===== src/rtl/ctl_xfer_initiator_pkg.sv =====
// Shared definitions for the control-transfer initiator: FSM encodings,
// completion status codes, request codes and the setup-type constant.
package ctl_xfer_initiator_pkg;

   localparam logic [2:0] ST_IDLE     = 3'd0;
   localparam logic [2:0] ST_ARM      = 3'd1;
   localparam logic [2:0] ST_CHECK    = 3'd2;
   localparam logic [2:0] ST_DATA_OUT = 3'd3;
   localparam logic [2:0] ST_DATA_IN  = 3'd4;
   localparam logic [2:0] ST_FINISH   = 3'd5;
   localparam logic [2:0] ST_RESP     = 3'd6;

   typedef enum logic [1:0] {
      STATUS_OK      = 2'd0,
      STATUS_REJECT  = 2'd1,
      STATUS_SHORT   = 2'd2,
      STATUS_TIMEOUT = 2'd3
   } status_e;

   typedef enum logic [7:0] {
      REQ_CFG_GET  = 8'h00,
      REQ_REG_OPER = 8'h01
   } request_e;

   // Vendor request, device recipient; bit 7 carries the direction.
   localparam logic [6:0] CTL_TYPE_VENDOR_DEVICE = 7'h40;

   function automatic logic is_final_byte(input logic [15:0] cnt, input logic [15:0] len);
      return cnt == len - 16'd1;
   endfunction

endpackage


===== src/rtl/ctl_xfer_initiator.sv =====
// Control-transfer initiator: turns a command into a setup request, streams
// the payload and reports completion. Optional no-progress timeout: CTL_TIMEOUT_EN.
module ctl_xfer_initiator
   import ctl_xfer_initiator_pkg::*;
#(
   parameter logic [3:0]  ENDPOINT       = 4'd0,
   parameter int unsigned TIMEOUT_CYCLES = 4096
) (
   input  logic        clk,
   input  logic        rst_n,
   input  logic        cmd_valid,
   output logic        cmd_ready,
   input  logic        cmd_read,
   input  logic [7:0]  cmd_request,
   input  logic [15:0] cmd_value,
   input  logic [15:0] cmd_index,
   input  logic [15:0] cmd_length,
   input  logic [7:0]  wdata,
   input  logic        wdata_valid,
   output logic        wdata_ready,
   output logic [7:0]  rdata,
   output logic        rdata_valid,
   output logic        rdata_last,
   input  logic        rdata_ready,
   output logic        rsp_valid,
   output logic [1:0]  rsp_status,
   output logic [15:0] rsp_count,
   input  logic        rsp_ready,
   output logic        ctl_xfer,
   output logic [3:0]  ctl_xfer_endpoint,
   output logic [7:0]  ctl_xfer_type,
   output logic [7:0]  ctl_xfer_request,
   output logic [15:0] ctl_xfer_value,
   output logic [15:0] ctl_xfer_index,
   output logic [15:0] ctl_xfer_length,
   input  logic        ctl_xfer_accept,
   input  logic        ctl_xfer_done,
   output logic [7:0]  ctl_xfer_data_out,
   output logic        ctl_xfer_data_out_valid,
   input  logic [7:0]  ctl_xfer_data_in,
   input  logic        ctl_xfer_data_in_valid,
   input  logic        ctl_xfer_data_in_last,
   output logic        ctl_xfer_data_in_ready
);

   if (TIMEOUT_CYCLES == 0) begin : g_bad_timeout
      $error("TIMEOUT_CYCLES must be non-zero");
   end

   logic [2:0]  state_q, state_d;
   logic        ctl_xfer_q, ctl_xfer_d;
   logic        read_q, read_d;
   logic [7:0]  request_q, request_d;
   logic [15:0] value_q, value_d;
   logic [15:0] index_q, index_d;
   logic [15:0] length_q, length_d;
   logic [15:0] byte_cnt_q, byte_cnt_d;
   status_e     status_q, status_d;

   logic out_hs, in_hs, to_expired;

   assign out_hs = (state_q == ST_DATA_OUT) && wdata_valid;
   assign in_hs  = (state_q == ST_DATA_IN) && ctl_xfer_data_in_valid && rdata_ready;

   assign cmd_ready               = (state_q == ST_IDLE);
   assign wdata_ready             = (state_q == ST_DATA_OUT);
   assign ctl_xfer_data_out_valid = out_hs;
   assign ctl_xfer_data_out       = (state_q == ST_DATA_OUT) ? wdata : 8'h00;
   assign ctl_xfer_data_in_ready  = (state_q == ST_DATA_IN) && rdata_ready;
   assign rdata                   = ctl_xfer_data_in;
   assign rdata_valid             = (state_q == ST_DATA_IN) && ctl_xfer_data_in_valid;
   assign rdata_last              = (state_q == ST_DATA_IN) &&
                                    (ctl_xfer_data_in_last || is_final_byte(byte_cnt_q, length_q));
   assign rsp_valid               = (state_q == ST_RESP);
   assign rsp_status              = status_q;
   assign rsp_count               = byte_cnt_q;

   assign ctl_xfer          = ctl_xfer_q;
   assign ctl_xfer_endpoint = ENDPOINT;
   assign ctl_xfer_type     = {read_q, CTL_TYPE_VENDOR_DEVICE};
   assign ctl_xfer_request  = request_q;
   assign ctl_xfer_value    = value_q;
   assign ctl_xfer_index    = index_q;
   assign ctl_xfer_length   = length_q;

`ifdef CTL_TIMEOUT_EN
   logic [31:0] to_cnt_q, to_cnt_d;
   logic        to_active;

   assign to_active  = (state_q == ST_ARM) || (state_q == ST_CHECK) || (state_q == ST_DATA_OUT) ||
                       (state_q == ST_DATA_IN) || (state_q == ST_FINISH);
   assign to_expired = to_active && (to_cnt_q == TIMEOUT_CYCLES - 32'd1);

   // Any byte or state change counts as progress and restarts the window.
   always_comb begin
      to_cnt_d = 32'd0;
      if (to_active && !out_hs && !in_hs && (state_d == state_q)) to_cnt_d = to_cnt_q + 32'd1;
   end

   always_ff @(posedge clk or negedge rst_n) begin
      if (!rst_n) to_cnt_q <= 32'd0;
      else        to_cnt_q <= to_cnt_d;
   end
`else
   assign to_expired = 1'b0;
`endif

   // NOTE: every next-state signal takes its hold value first, so no path infers a latch.
   always_comb begin
      state_d    = state_q;
      ctl_xfer_d = ctl_xfer_q;
      read_d     = read_q;
      request_d  = request_q;
      value_d    = value_q;
      index_d    = index_q;
      length_d   = length_q;
      byte_cnt_d = byte_cnt_q;
      status_d   = status_q;

      case (state_q)
         ST_IDLE: begin
            if (cmd_valid) begin
               read_d     = cmd_read;
               request_d  = cmd_request;
               value_d    = cmd_value;
               index_d    = cmd_index;
               length_d   = cmd_length;
               byte_cnt_d = 16'd0;
               status_d   = STATUS_OK;
               ctl_xfer_d = 1'b1;
               state_d    = ST_ARM;
            end
         end
         // The responder still shows the previous transfer's accept/done here.
         ST_ARM: state_d = ST_CHECK;
         ST_CHECK: begin
            if (!ctl_xfer_accept && ctl_xfer_done) begin
               status_d   = STATUS_REJECT;
               ctl_xfer_d = 1'b0;
               state_d    = ST_RESP;
            end else if (ctl_xfer_accept) begin
               if (length_q == 16'd0) state_d = ST_FINISH;
               else if (read_q)       state_d = ST_DATA_IN;
               else                   state_d = ST_DATA_OUT;
            end
         end
         ST_DATA_OUT: begin
            if (out_hs) begin
               byte_cnt_d = byte_cnt_q + 16'd1;
               if (is_final_byte(byte_cnt_q, length_q)) state_d = ST_FINISH;
            end
         end
         ST_DATA_IN: begin
            if (in_hs) byte_cnt_d = byte_cnt_q + 16'd1;
            if ((in_hs && rdata_last) || (ctl_xfer_accept && ctl_xfer_done)) state_d = ST_FINISH;
         end
         ST_FINISH: begin
            if (ctl_xfer_accept && ctl_xfer_done) begin
               status_d   = (byte_cnt_q == length_q) ? STATUS_OK : STATUS_SHORT;
               ctl_xfer_d = 1'b0;
               state_d    = ST_RESP;
            end
         end
         ST_RESP: if (rsp_ready) state_d = ST_IDLE;
         default: state_d = ST_IDLE;
      endcase

      if (to_expired) begin
         status_d   = STATUS_TIMEOUT;
         ctl_xfer_d = 1'b0;
         state_d    = ST_RESP;
      end
   end

   // NOTE: state registers use non-blocking assignments so every flop samples pre-edge values.
   always_ff @(posedge clk or negedge rst_n) begin
      if (!rst_n) begin
         state_q    <= ST_IDLE;
         ctl_xfer_q <= 1'b0;
         read_q     <= 1'b0;
         request_q  <= 8'h00;
         value_q    <= 16'h0000;
         index_q    <= 16'h0000;
         length_q   <= 16'h0000;
         byte_cnt_q <= 16'h0000;
         status_q   <= STATUS_OK;
      end else begin
         state_q    <= state_d;
         ctl_xfer_q <= ctl_xfer_d;
         read_q     <= read_d;
         request_q  <= request_d;
         value_q    <= value_d;
         index_q    <= index_d;
         length_q   <= length_d;
         byte_cnt_q <= byte_cnt_d;
         status_q   <= status_d;
      end
   end

endmodule

===== config.mk =====
export PLATFORM = asap7
export DESIGN_NAME = ctl_xfer_initiator
export DESIGN_NICKNAME = d
export VERILOG_FILES = /design/src/rtl/ctl_xfer_initiator_pkg.sv /design/src/rtl/ctl_xfer_initiator.sv
export SDC_FILE = /design/constraint.sdc
export NUM_CORES = 1
export LEC_CHECK = 0
export BUFFER_PORTS_ARGS = -buffer_cell BUFx2_ASAP7_75t_R
export CORE_MARGIN = 1.2
export CORE_UTILIZATION = 45
export CORNER = TC
export DETAILED_ROUTE_END_ITERATION = 7
export PLACE_DENSITY_LB_ADDON = 0.05
export SETUP_SLACK_MARGIN = 5.0
export SYNTH_ARGS = -nofsm -noshare
export SYNTH_HDL_FRONTEND = slang
export SYNTH_SLANG_ARGS = --single-unit
export TNS_END_PERCENT = 100

===== constraint.sdc =====
# times in ps, capacitances in fF
create_clock -name clk -period 350 [get_ports clk]
set_input_delay 52.5 -clock clk [delete_from_list [all_inputs] [get_ports clk]]
set_output_delay 52.5 -clock clk [all_outputs]
set_load 5 [all_outputs]

After elaboration in Yosys (flattened, before gate mapping)

Index checks and enable logic that the tools add are counted.

Add/subtract/negate cells: 2
Equality and inequality tests: 17
Mux-type cells: 25
Reduce and logical (&&, ||, !) cells: 19

Operator list:

| kind                                                                    | number |
|---|---|
| 16-bit 2-to-1 mux                                                       | 3 |
| 16-bit case mux with 3 select lines                                     | 1 |
| 16-bit equality test                                                    | 2 |
| 3-bit 2-to-1 mux                                                        | 10 |
| 3-bit case mux with 7 select lines                                      | 1 |
| 16-bit by 1-bit adder with 16-bit output, second input constant         | 1 |
| 16-bit zero test                                                        | 1 |
| 16-bit by 1-bit subtractor with 16-bit output, second input constant    | 1 |
| 3-bit equality test, second input constant                              | 3 |
| 1-bit logical AND                                                       | 8 |
| 2-bit 2-to-1 mux                                                        | 4 |
| 8-bit 2-to-1 mux                                                        | 1 |
| 2-bit by 1-bit inequality test with 1-bit output, second input constant | 4 |
| 2-bit inequality test, second input constant                            | 4 |
| 4-bit AND reduction                                                     | 2 |
| 7-bit AND reduction                                                     | 1 |
| 3-bit by 2-bit equality test with 1-bit output, second input constant   | 2 |
| 2-bit case mux with 3 select lines                                      | 1 |
| 3-bit nonzero test                                                      | 2 |
| 3-bit by 1-bit equality test with 1-bit output, second input constant   | 1 |
| 3-bit zero test                                                         | 1 |
| 1-bit 2-to-1 mux                                                        | 3 |
| 3-bit inequality test, second input constant                            | 1 |
| 1-bit case mux with 3 select lines                                      | 1 |
| 3 further kinds                                                         | 4 |

Bits in registers: 79
Output and inout port bits: 110

Depth between registers and ports, before layout

Gate-level depths: netlist of the first run.

Depth after elaboration: 8
Gate-level depth with buffers: 9
Gate-level depth less buffers: 7

Worst setup path after synthesis of the first run

Ideal clock, no wire load.

Kind: flip-flop to output port
Start point: register length_q[1], in the netlist ctl_xfer_length[1]
End point: output rdata_last
Data arrival time: 327.4 ps
Required time: 297.5 ps
Path slack: -29.9 ps
Cell stages (with the launch flop): 8
Path buffers: 1
Cells stage by stage: DFFASRHQNx1 -> AND4x1 -> BUFx2 -> AND5x1 -> XOR2x2 -> AND5x1 -> AND5x1 -> OA21x2

Longest elaborated chain between the ends: 4

RTL lines:

| what                                          | RTL line                     | source |
|---|---|---|
| from (decl)                                   | ctl_xfer_initiator.sv:56     | `logic [15:0] length_q, length_d;` |
| from (signal assigned)                        | ctl_xfer_initiator.sv:194    | `length_q <= length_d;` |
| 16-bit by 1-bit subtractor with 16-bit output | ctl_xfer_initiator_pkg.sv:29 | `return cnt == len - 16'd1;` |
| 16-bit equality test                          | ctl_xfer_initiator_pkg.sv:29 |  |
| 1-bit logical OR                              | ctl_xfer_initiator.sv:73     | `(ctl_xfer_data_in_last \|\| is_final_byte(byte_cnt_q, length_q));` |
| 1-bit logical AND                             | ctl_xfer_initiator.sv:72     | `assign rdata_last = (state_q == ST_DATA_IN) &&` |
| to (decl)                                     | ctl_xfer_initiator.sv:23     | `output logic rdata_last,` |

Every way passes these cells.

Final worst setup path of the first run

Start point: register length_q[4], in the netlist ctl_xfer_length[4]
End point: output rdata_last

The elaborated chain is that of the path after synthesis.

==> results of run 1 <==
-- flip-flops by register name, indices dropped and copies added, names as in the netlist --
| name | count |
|---|---|
| ctl_xfer_request | 8 |
| read_q | 1 |
| rsp_status | 2 |
| rsp_count | 16 |
| ctl_xfer_value | 16 |
| ctl_xfer | 1 |
| ctl_xfer_index | 16 |
| state_q | 3 |
| ctl_xfer_length | 16 |
-- layer usage --
| metal | GRT usage | wire length [um] | up-vias |
|---|---|---|---|
| M7 | 0 | 0 | - |
| M6 | 0 | 0 | 0 |
| M5 | 0.0389 | 96 | 2 |
| M4 | 0.0563 | 247 | 111 |
| M3 | 0.177 | 756 | 418 |
| M2 | 0.208 | 614 | 3034 |
| M1 | - | - | 2191 |
-- final timing paths --
path	start	endpoint	slack [ps]	cells past startpoint
worst max-delay path	ctl_xfer_length[4]	rdata_last	-72	8
worst min-delay path	rst_n	state_q[0]	14	2
worst max register to register	rsp_count[3]	rsp_count[15]	-22	7
worst min register to register	rsp_status[1]	rsp_status[1]	58	1
max in group asynchronous	rst_n	ctl_xfer_index[13]	230	3
min in group clk	cmd_index[8]	ctl_xfer_index[8]	18	3
-- placed cells by master (no fill, tap or decap), types with 2 or more instances in the layout --
master,instances
BUFx2,166
NAND2x1,20
OA211x2,5
AOI221x1,2
OR4x1,6
OA21x2,11
BUFx6f,7
BUFx8,2
INVx1,85
AND4x1,10
OR3x1,11
TIELOx1,10
AND2x2,18
TIEHIx1,80
AO21x1,71
XNOR2x2,17
AND5x1,7
OR5x1,4
BUFx4,9
AND5x2,4
AND3x1,74
OAI21x1,9
NAND3x1,2
BUFx3,56
XOR2x2,6
AND4x2,3
NOR2x1,3
OR2x2,9
DFFASRHQNx1,79
AOI21x1,4
-- report_power, final --
part	internal [mW]	switching [mW]	total (mW)
combinational	0.533	0.662	1.19
clock	0.0825	0.0910	0.174
sequential	0.401	0.0595	0.461
-- layout make-up --
class	count	area [um^2]
Fill cell	841	57.2
Multi-Input combinational cell	306	31.8
Sequential cell	79	29.9
Timing Repair Buffer	228	17.9
Tie cell	90	3.94
Inverter	85	3.72
Tap cell	90	2.62
Clock buffer	13	1.55
Clock inverter	2	0.160
-- through the flow --
step | utilization | hold WS, ps
floorplan | - | 31.3
global placement | 0.588 | 58.0
detailed placement | 0.588 | 58.4
CTS | 0.614 | 14.3
global route | 0.616 | 11.6
finish | 0.616 | 14.0
-- what timing repair did --
item                                    in CTS  in global routing
endpoints found under the hold margin        1                  0
resized for setup                            9                  2
pin swaps                                    8                  3
endpoints found under the setup margin      16                 16
setup buffers                               17                  0
cloned                                       1                  0
hold buffers                                 1                  0
-- kinds of logic (layout without fill, tap and decap cells) --
| group | Yosys count | in the layout |
|---|---|---|
| XOR/XNOR | 24 | 24 |
| buffers and inverters | 137 | 328 |
| other | 2 | 90 |
| AND/OR/NAND/NOR | 172 | 173 |
| flip-flops | 79 | 79 |
| AO/OA/AOI/OAI | 109 | 109 |
-- worst reg2reg max path, delay by kind of cell (launching register included) --
family	cells	stage delay, ps
xor gates and xnor gates	1	16
DFF	1	80
and+or+nand+nor	6	260
==> results.tsv, run 1 <==
stage	metric	value	unit
critical_path	CP Class	reg2out	
timing	clock skew	4.15	ps
cts	CTS HTree Levels	3	
cells_and_area	Post-Layout Inst Area	91.7	um^2
power_and_ir_drop	Pleak	68.7	nW
cts	CTS tree	done	
synth	Synth Warn #	1	
global_routing	vias in the first global route	5405	
power_and_ir_drop	Design Power	1.83	mW
drt	post-detailed-route count of antenna-violating nets	0	
place	dpl ws	-30.4	ps
timing	Final Hold Vio Count	0	
synth	post-synthesis xor/xnor area fraction	0.0564	
synth	Main synth FF type	DFFASRHQNx1	
cells_and_area	share of layout cells above drive strength 1	0.400	
drt	final wirelength	1720	um
drt	residual DRC count	0	
synth	Yosys top cell by area	DFFASRHQNx1	
place	GPL Wtd Cong	0.562	
cells_and_area	area delta synth->final	33.9	%
synth	post-synth top area share	0.437	
global_routing	largest net degree at the start of global routing	61	
drt	DR vias/cell	6.45	
cells_and_area	post-route insts no fill	893	
synth	Cell Area, Synth	68.5	um^2
drt	drt initial violations	140	
timing	fin crit share	1.21	
timing	final setup fails	3	
floorplan	Die X-Extent	14.7	um
outcome	failing checks	setup timing	
cts	Clock Pin Slew Worst Setup and Hold Paths	25	ps
cts	Worst-Skew Late Latency	64	ps
cts	CTS buffer count	9	
synth	Synth Register Bits	79	
outcome	outcome	finished with violations	
timing	unrepaired setup endpoints after global routing	yes	
job	max_cap viols	0	
timing	relative slew slack	0.604	
global_routing	Global Route Usage Sum	0.0970	
drt	number of vias in the routed layout	5756	
place	port bufs	165	
place	detailed placement HPWL	1290	um
cts	clk buf depth	2	
drt	Wirelength per Cell	1.92	um
synth	Synth top cells by count	INVx1 (85), DFFASRHQNx1 (79), AND3x1 (75)	
critical_path	Critical Path AT	369	ps
floorplan	Initial Utilization	0.460	
critical_path	CP top delay family	simple AND/OR/NAND/NOR gates	
global_routing	grt ovf	0	
timing	setup TNS	-110	ps
floorplan	Die Area	217	um^2
drt	first drt pass iteration count	4	
critical_path	nature of the critical path endpoint	output port	
timing	Final WS setup	-71.8	ps
synth	synth unique cells	34	
synth	Seq/Total Area, Yosys	0.437	
timing	fin. max-slew vios	0	
synth	Compound-Gate Fraction of Synth Area	0.161	
critical_path	slowest CP cell	DFFASRHQNx1	
floorplan	Row Count	45	
timing	fin crit period	422	ps
timing	Max Fclk	2.37	GHz
global_routing	first-pass GRT wire length	2680	um
floorplan	Die Y	14.7	um
critical_path	Worst path most repeated cell	BUFx3	
synth	most frequent cell after synthesis	INVx1	
cts	Root Driver	BUFx4	
synth	simple logic cell fraction of the synthesized area	0.233	
cts	CTS sink count	79	
cells_and_area	Final Net Count	882	
power_and_ir_drop	Worst VDD drop	0.00489	V
synth	Adder-Cell Fraction of Synth Area	0	
critical_path	crit path buf inv count	3	
floorplan	core area	149	um^2
timing	Worst Max-Slew Pin Slew	127	ps
critical_path	worst path cell trace	BUFx3, BUFx3, XNOR2x2, XOR2x2, AND5x1, AND5x2, OA21x2, BUFx6f	
worst_hold_path	worst hold path type	in2async	
critical_path	CP max FO	3	
synth	post-synthesis cell count	523	
critical_path	Critical Path Source Type	flop	
floorplan	I/O pin total	193	
place	Post-Place Cell Area	87.5	um^2
synth	Synth area leaders	DFFASRHQNx1 (44%), AND3x1 (9.6%), AO21x1 (9.1%)	
synth	main combinational cell family by area after synthesis	simple AND/OR/NAND/NOR gates	
synth	Avg Synthesized Cell Area	0.131	um^2
cells_and_area	# diodes	0	
place	placed cell count	859	
critical_path	CP peak stage delay	62	ps
critical_path	Req. time, crit path	298	ps
synth	asr flop ratio synth	1.00	
power_and_ir_drop	power density over cell area	19900	nW/um^2
Power figures use the tool's default switching activity.
==> inputs of run 2 (changes only) <==
MAX_ROUTING_LAYER = M5   (was unset)
==> run 2 against run 1 <==
Compared with the run above: the flow still finishes with violations (setup timing); clock skew grew 0.60 ps; via count is essentially flat; global-route usage grew 3.0 points; combinational power is essentially flat; final area grew 0.16%; sequential power is essentially flat; critical path type unchanged.
==> results.tsv, run 2 (synthesized netlist as in run 1, its figures left out) <==
stage	metric	value	unit	change
outcome	outcome	finished with violations		
outcome	failing checks	setup timing		
timing	Max Fclk	2.34	GHz	-1.3%
timing	unrepaired setup endpoints after global routing	yes		
timing	relative slew slack	0.523		-0.0808
global_routing	first-pass GRT wire length	2670	um	-0.41%
critical_path	CP Class	reg2out		
drt	drt initial violations	132		-5.7%
critical_path	Worst path most repeated cell	AND5x2		
drt	residual DRC count	0		unchanged
critical_path	CP peak stage delay	67	ps	+5 ps
cells_and_area	most frequent cells in the layout	BUFx2 (165), INVx1 (85), TIEHIx1 (80)		
critical_path	worst path cell trace	AND4x2, AND5x2, XOR2x2, AND5x2, AND5x2, OA21x2, BUFx6f		
floorplan	Die Y	14.7	um	unchanged
cells_and_area	Post-Layout Inst Area	91.8	um^2	+0.16%
cells_and_area	share of layout cells above drive strength 1	0.399		-0.000748
critical_path	CP Depth	7		-1
place	Post-Place Cell Area	87.6	um^2	about the same
timing	final setup fails	4		+1
drt	post-detailed-route count of antenna-violating nets	0		unchanged
cts	Root Driver	BUFx4		
critical_path	reg2reg setup slack	-17	ps	+5 ps
critical_path	Worst Reg-to-Reg Cells	8		+1
cells_and_area	commonest non-fill, non-tap cell in the layout	BUFx2		
place	detailed placement HPWL	1310	um	+1.2%
job	max_cap viols	0		unchanged
critical_path	reg2reg start	rsp_count[3]		
timing	fin crit share	1.22		+0.0153
cells_and_area	Final Net Count	881		-0.11%
cts	clk buf depth	2		unchanged
timing	Final Hold Vio Count	0		unchanged
global_routing	grt ovf	0		unchanged
floorplan	I/O pin total	193		unchanged
floorplan	core area	149	um^2	unchanged
power_and_ir_drop	power density over cell area	20000	nW/um^2	+0.44%
cells_and_area	area delta synth->final	34.1	%	
critical_path	slowest CP cell	DFFASRHQNx1		
critical_path	crit path buf inv count	1		-2
drt	Wirelength per Cell	1.94	um	+0.93%
drt	DR vias/cell	6.46		+0.20%
global_routing	vias in the first global route	5473		+1.3%
floorplan	Die X-Extent	14.7	um	unchanged
place	dpl ws	-32.8	ps	-2.42 ps
cells_and_area	final core utilization	0.617		+0.000979
critical_path	CP top delay family	simple AND/OR/NAND/NOR gates		
worst_hold_path	worst hold path type	in2async		
timing	Worst Max-Slew Pin Slew	153	ps	+25.9 ps
drt	number of vias in the routed layout	5761		+0.087%
cts	CTS tree	done		
critical_path	Worst R2R End	rsp_count[15]		
critical_path	Req. time, crit path	298	ps	about the same
timing	clock skew	4.74	ps	+0.596 ps
power_and_ir_drop	Pleak	69.4	nW	+1.0%
timing	Final WS setup	-77.2	ps	-5.35 ps
cts	CTS sink count	79		unchanged
timing	fin crit period	427	ps	+5.35 ps
cts	CTS buffer count	9		unchanged
timing	Hold Slack	14.7	ps	+0.662 ps
cts	CTS HTree Levels	3		unchanged
cells_and_area	# diodes	0		unchanged
drt	final wirelength	1730	um	+0.82%
floorplan	Row Count	45		unchanged
place	GPL Wtd Cong	0.604		+7.4%
power_and_ir_drop	Worst VDD drop	0.00531	V	+8.6%
global_routing	Global Route Usage Sum	0.127		+0.0296
critical_path	nature of the critical path endpoint	output port		
critical_path	Critical Path Source Type	flop		
drt	first drt pass iteration count	4		unchanged
timing	fin. max-slew vios	0		unchanged
floorplan	Die Area	217	um^2	unchanged
floorplan	Initial Utilization	0.460		unchanged
place	placed cell count	859		unchanged
cts	Clock Pin Slew Worst Setup and Hold Paths	25	ps	about the same
critical_path	CP max FO	5		+2
global_routing	largest net degree at the start of global routing	61		unchanged
cts	Worst-Skew Late Latency	64	ps	about the same
place	port bufs	165		unchanged
critical_path	Critical Path AT	375	ps	+5 ps
cells_and_area	post-route insts no fill	892		-0.11%
==> run 2: cell types whose count changed in the layout (fill, tap and decap cells not counted), sizes merged <==
cell	before	now
INV	87	86
==> run 2: worst max path at each step <==
stage                            start             to  slack, ps
floorplan                 rsp_count[0]  rsp_count[15]        -22
global placement    ctl_xfer_length[1]     rdata_last        -29
detailed placement  ctl_xfer_length[1]     rdata_last        -33
CTS                 ctl_xfer_length[9]     rdata_last        -75
global route        ctl_xfer_length[1]     rdata_last        -87
finish              ctl_xfer_length[0]     rdata_last        -77
==> run 2: routing by layer <==
metal / wire length [um] / GRT usage / part of all wire / vias up
M1: - / - / - / 2190
M3: 740 / 0.174 / 0.43 / 376
M6: 0 / - / 0 / 0
M2: 647 / 0.212 / 0.37 / 3080
M4: 217 / 0.0482 / 0.13 / 115
M5: 125 / 0.0490 / 0.072 / 0
M7: 0 / - / 0 / -
==> run 2: final cells by class <==
| type | count | area [um^2] |
|---|---|---|
| Sequential cell | 79 | 29.9 |
| Timing Repair Buffer | 227 | 17.9 |
| Clock buffer | 14 | 1.85 |
| Multi-Input combinational cell | 306 | 31.8 |
| Clock inverter | 1 | 0.0875 |
| Tie cell | 90 | 3.94 |
| Fill cell | 816 | 57.1 |
| Tap cell | 90 | 2.62 |
| Inverter | 85 | 3.72 |
==> run 2: repair_timing <==
item / 4_1_cts / 5_1_grt
cloned: 1 / 0
hold buffers: 1 / 0
pin swaps: 10 / 9
setup buffers: 15 / 2
endpoints found under the setup margin: 16 / 17
endpoints found under the hold margin: 2 / 0
resized for setup: 9 / 2
==> run 2: worst register-to-register path, delay by kind of cell (launching register included) <==
family	cells	stage delay, ps
xor+xnor	1	16
flops	1	74
buf+inv	1	28
simple gates	6	231
==> run 2: power by group <==
part	total (mW)	switching, mW	internal (mW)
Sequential	0.461	0.0594	0.401
Clock	0.192	0.0920	0.0999
Combinational	1.19	0.662	0.525
==> run 2: metrics by stage <==
| step | total power [mW] | setup TNS, ps |
|---|---|---|
| floorplan | 1.33 | -50.5 |
| global placement | 1.59 | -69.8 |
| detailed placement | 1.60 | -92.5 |
| CTS | 1.84 | -94.6 |
| global route | 1.90 | -144 |
| finish | 1.84 | -106 |
==> inputs of run 3 (changes only) <==
ABC_CLOCK_PERIOD_IN_PS = 460   (was unset)
clock period = 460 ps   (was 350 ps; I/O delays follow)
==> run 3 against run 2 <==
Compared with the run above: the run now ends clean; utilization is 2.7 points lower; critical path type unchanged; die area unchanged; sequential share of layout area increased by 1.5 points; global-route usage fell by 0.46 points; non-clock buffer count fell by 34.
==> results.tsv, run 3 (synthesized netlist as in run 1, its figures left out) <==
stage	metric	value	unit	change
critical_path	Worst Reg-to-Reg Cells	7		-1
global_routing	largest net degree at the start of global routing	80		+31%
drt	final wirelength	1680	um	-3.1%
place	Post-Place Cell Area	84.4	um^2	-3.6%
cts	CTS sink count	79		unchanged
floorplan	Initial Utilization	0.460		unchanged
cells_and_area	register area	29.9	um^2	unchanged
place	detailed placement HPWL	1260	um	-3.9%
floorplan	core area	149	um^2	unchanged
critical_path	reg2reg setup slack	64	ps	+81 ps
outcome	outcome	finished, final reports clean		
drt	drt initial violations	115		-13%
place	dpl ws	46.7	ps	+79.5 ps
cells_and_area	commonest non-fill, non-tap cell in the layout	BUFx2		
timing	final setup fails	0		-4
floorplan	I/O pin total	193		unchanged
power_and_ir_drop	Net Switching	0.606	mW	-26%
critical_path	Critical Path AT	373	ps	about the same
timing	unrepaired setup endpoints after global routing	no		
power_and_ir_drop	Int Power	0.729	mW	-29%
global_routing	Global Route Usage Sum	0.122		-0.00461
drt	DR vias/cell	6.57		+1.8%
timing	fin. max-slew vios	0		unchanged
floorplan	Die X-Extent	14.7	um	unchanged
global_routing	first-pass GRT wire length	2600	um	-2.8%
job	max_cap viols	0		unchanged
power_and_ir_drop	clock power share	0.106		+0.002
cells_and_area	FILL cells	839		+2.8%
cts	# hold bufs at CTS	0		-1
drt	post-detailed-route count of antenna-violating nets	0		unchanged
power_and_ir_drop	Pleak	63.2	nW	-8.9%
cts	CTS HTree Levels	3		unchanged
critical_path	Crit. Startpoint	ctl_xfer_length[4]		
cts	Root Driver	BUFx4		
cts	Clock Pin Slew Worst Setup and Hold Paths	25	ps	about the same
critical_path	reg2reg start	rsp_count[2]		
power_and_ir_drop	Worst VDD drop	0.00325	V	-39%
power_and_ir_drop	Sw Ratio	0.454		+0.0118
power_and_ir_drop	power share of the sequential group	0.282		+0.032
timing	setup TNS	0	ps	+106 ps
drt	residual DRC count	0		unchanged
timing	relative slew slack	0.444		-0.0784
cells_and_area	# diodes	0		unchanged
cells_and_area	area delta synth->final	28.3	%	
drt	DR WL M4	192	um	-12%
cts	clk buf depth	2		unchanged
floorplan	Die Y	14.7	um	unchanged
timing	Worst Max-Slew Pin Slew	178	ps	+25.1 ps
cts	CTS tree	done		
global_routing	vias in the first global route	5330		-2.6%
place	port bufs	165		unchanged
place	GPL Wtd Cong	0.585		-3.0%
drt	number of vias in the routed layout	5639		-2.1%
critical_path	CP max FO	4		-1
cells_and_area	Post-Layout Inst Area	87.8	um^2	-4.4%
drt	Wirelength per Cell	1.95	um	+0.78%
critical_path	Critical Path Source Type	flop		
critical_path	nature of the critical path endpoint	output port		
timing	fin crit period	442	ps	
cts	CTS buffer count	9		unchanged
timing	fin crit share	0.962		
timing	Max Fclk	2.26	GHz	
timing	Final WS setup	17.6	ps	+94.8 ps
critical_path	Worst R2R End	rsp_count[15]		
worst_hold_path	worst hold path type	in2async		
critical_path	Req. time, crit path	391	ps	+94 ps
cells_and_area	post-route insts no fill	858		-3.8%
floorplan	Die Area	217	um^2	unchanged
place	placed cell count	828		-3.6%
drt	Detail Route M3 WL	758	um	+2.4%
power_and_ir_drop	power density over cell area	15200	nW/um^2	-24%
power_and_ir_drop	Combinational Power Share	0.612		-0.033
timing	Final Hold Vio Count	0		unchanged
cts	Worst-Skew Late Latency	64	ps	about the same
timing	clock skew	4.15	ps	-0.589 ps
global_routing	grt ovf	0		unchanged
floorplan	Row Count	45		unchanged
cells_and_area	share of layout cells above drive strength 1	0.367		-0.0318
critical_path	crit path capture	rdata_last		
cells_and_area	most frequent cells in the layout	BUFx2 (165), INVx1 (85), TIEHIx1 (80)		
drt	WL M2	620	um	-4.2%
cells_and_area	area of the multi-input gates	31.1	um^2	-2.4%
drt	first drt pass iteration count	4		unchanged
critical_path	CP Class	reg2out		
cells_and_area	Final Net Count	846		-4.0%
==> run 3: cell count changes in the layout (fill, tap and decap cells not counted), moves of 3 or more <==
cell	previous run	this run
BUFx8	3	0
AND5x2	4	1
BUFx6f	7	3
AND5x1	7	10
BUFx3	55	26
==> run 3: how the worst min path moves through the flow <==
stage | startpoint | to | slack (ps) | cells after the start
finish | rst_n | state_q[1] | 27 | 2
global route | rst_n | rsp_status[1] | 23 | 2
CTS | cmd_value[14] | ctl_xfer_value[14] | 30 | 3
detailed placement | rsp_status[1] | rsp_status[1] | 58 | 1
global placement | rsp_status[1] | rsp_status[1] | 58 | 1
floorplan | rst_n | ctl_xfer | 48 | 0
==> run 3: critical path, stage by stage (launching register included) <==
cell and delay [ps]:
DFFASRHQNx1 63, BUFx3 25, AND5x1 44, XOR2x2 25, AND5x1 41, OA21x2 24
AND5x2 42, OA21x2 25, BUFx6f 19
==> run 3: area by class of cell <==
| type | instances | share of cell area |
|---|---|---|
| clock buffers | 13 | 0.0183 |
| inverters | 85 | 0.0423 |
| multi-input cells | 305 | 0.354 |
| well taps | 90 | 0.0299 |
| clock inverters | 3 | 0.00299 |
| repair buffers | 193 | 0.167 |
| tie cells | 90 | 0.0448 |
| flip-flops and latches | 79 | 0.341 |
==> run 3: stage by stage <==
| step | utilization | hold WS (ps) | power [mW] |
|---|---|---|---|
| 6_report | 0.590 | 27.3 | 1.33 |
| 5_1_grt | 0.590 | 23.1 | 1.38 |
| 4_1_cts | 0.588 | 30.3 | 1.34 |
| 3_5_place_dp | 0.567 | 57.7 | 1.17 |
| 3_3_place_gp | 0.567 | 58.0 | 1.16 |
| 2_1_floorplan | - | 47.8 | 1.01 |
==> run 3: what timing repair did <==
item                       in CTS  in global routing
gates resized for setup         4                  2
pin swaps                       0                  3
setup buffers                  12                  2
setup endpoints to repair       1                  1
==> run 3: power by group through the flow <==
stage | clock network, mW | logic (mW) | registers [mW]
final | 0.141 | 0.817 | 0.376
after global routing | 0.150 | 0.850 | 0.383
after CTS | 0.143 | 0.817 | 0.376
after detailed placement | 0 | 0.779 | 0.391
after global placement | 0 | 0.776 | 0.388
after floorplan | 0 | 0.643 | 0.363
==> run 3: layer usage <==
layer | track usage | part of all wire
M7 | - | 0
M6 | - | 0
M5 | 0.0386 | 0.063
M4 | 0.0461 | 0.11
M3 | 0.175 | 0.45
M2 | 0.203 | 0.37
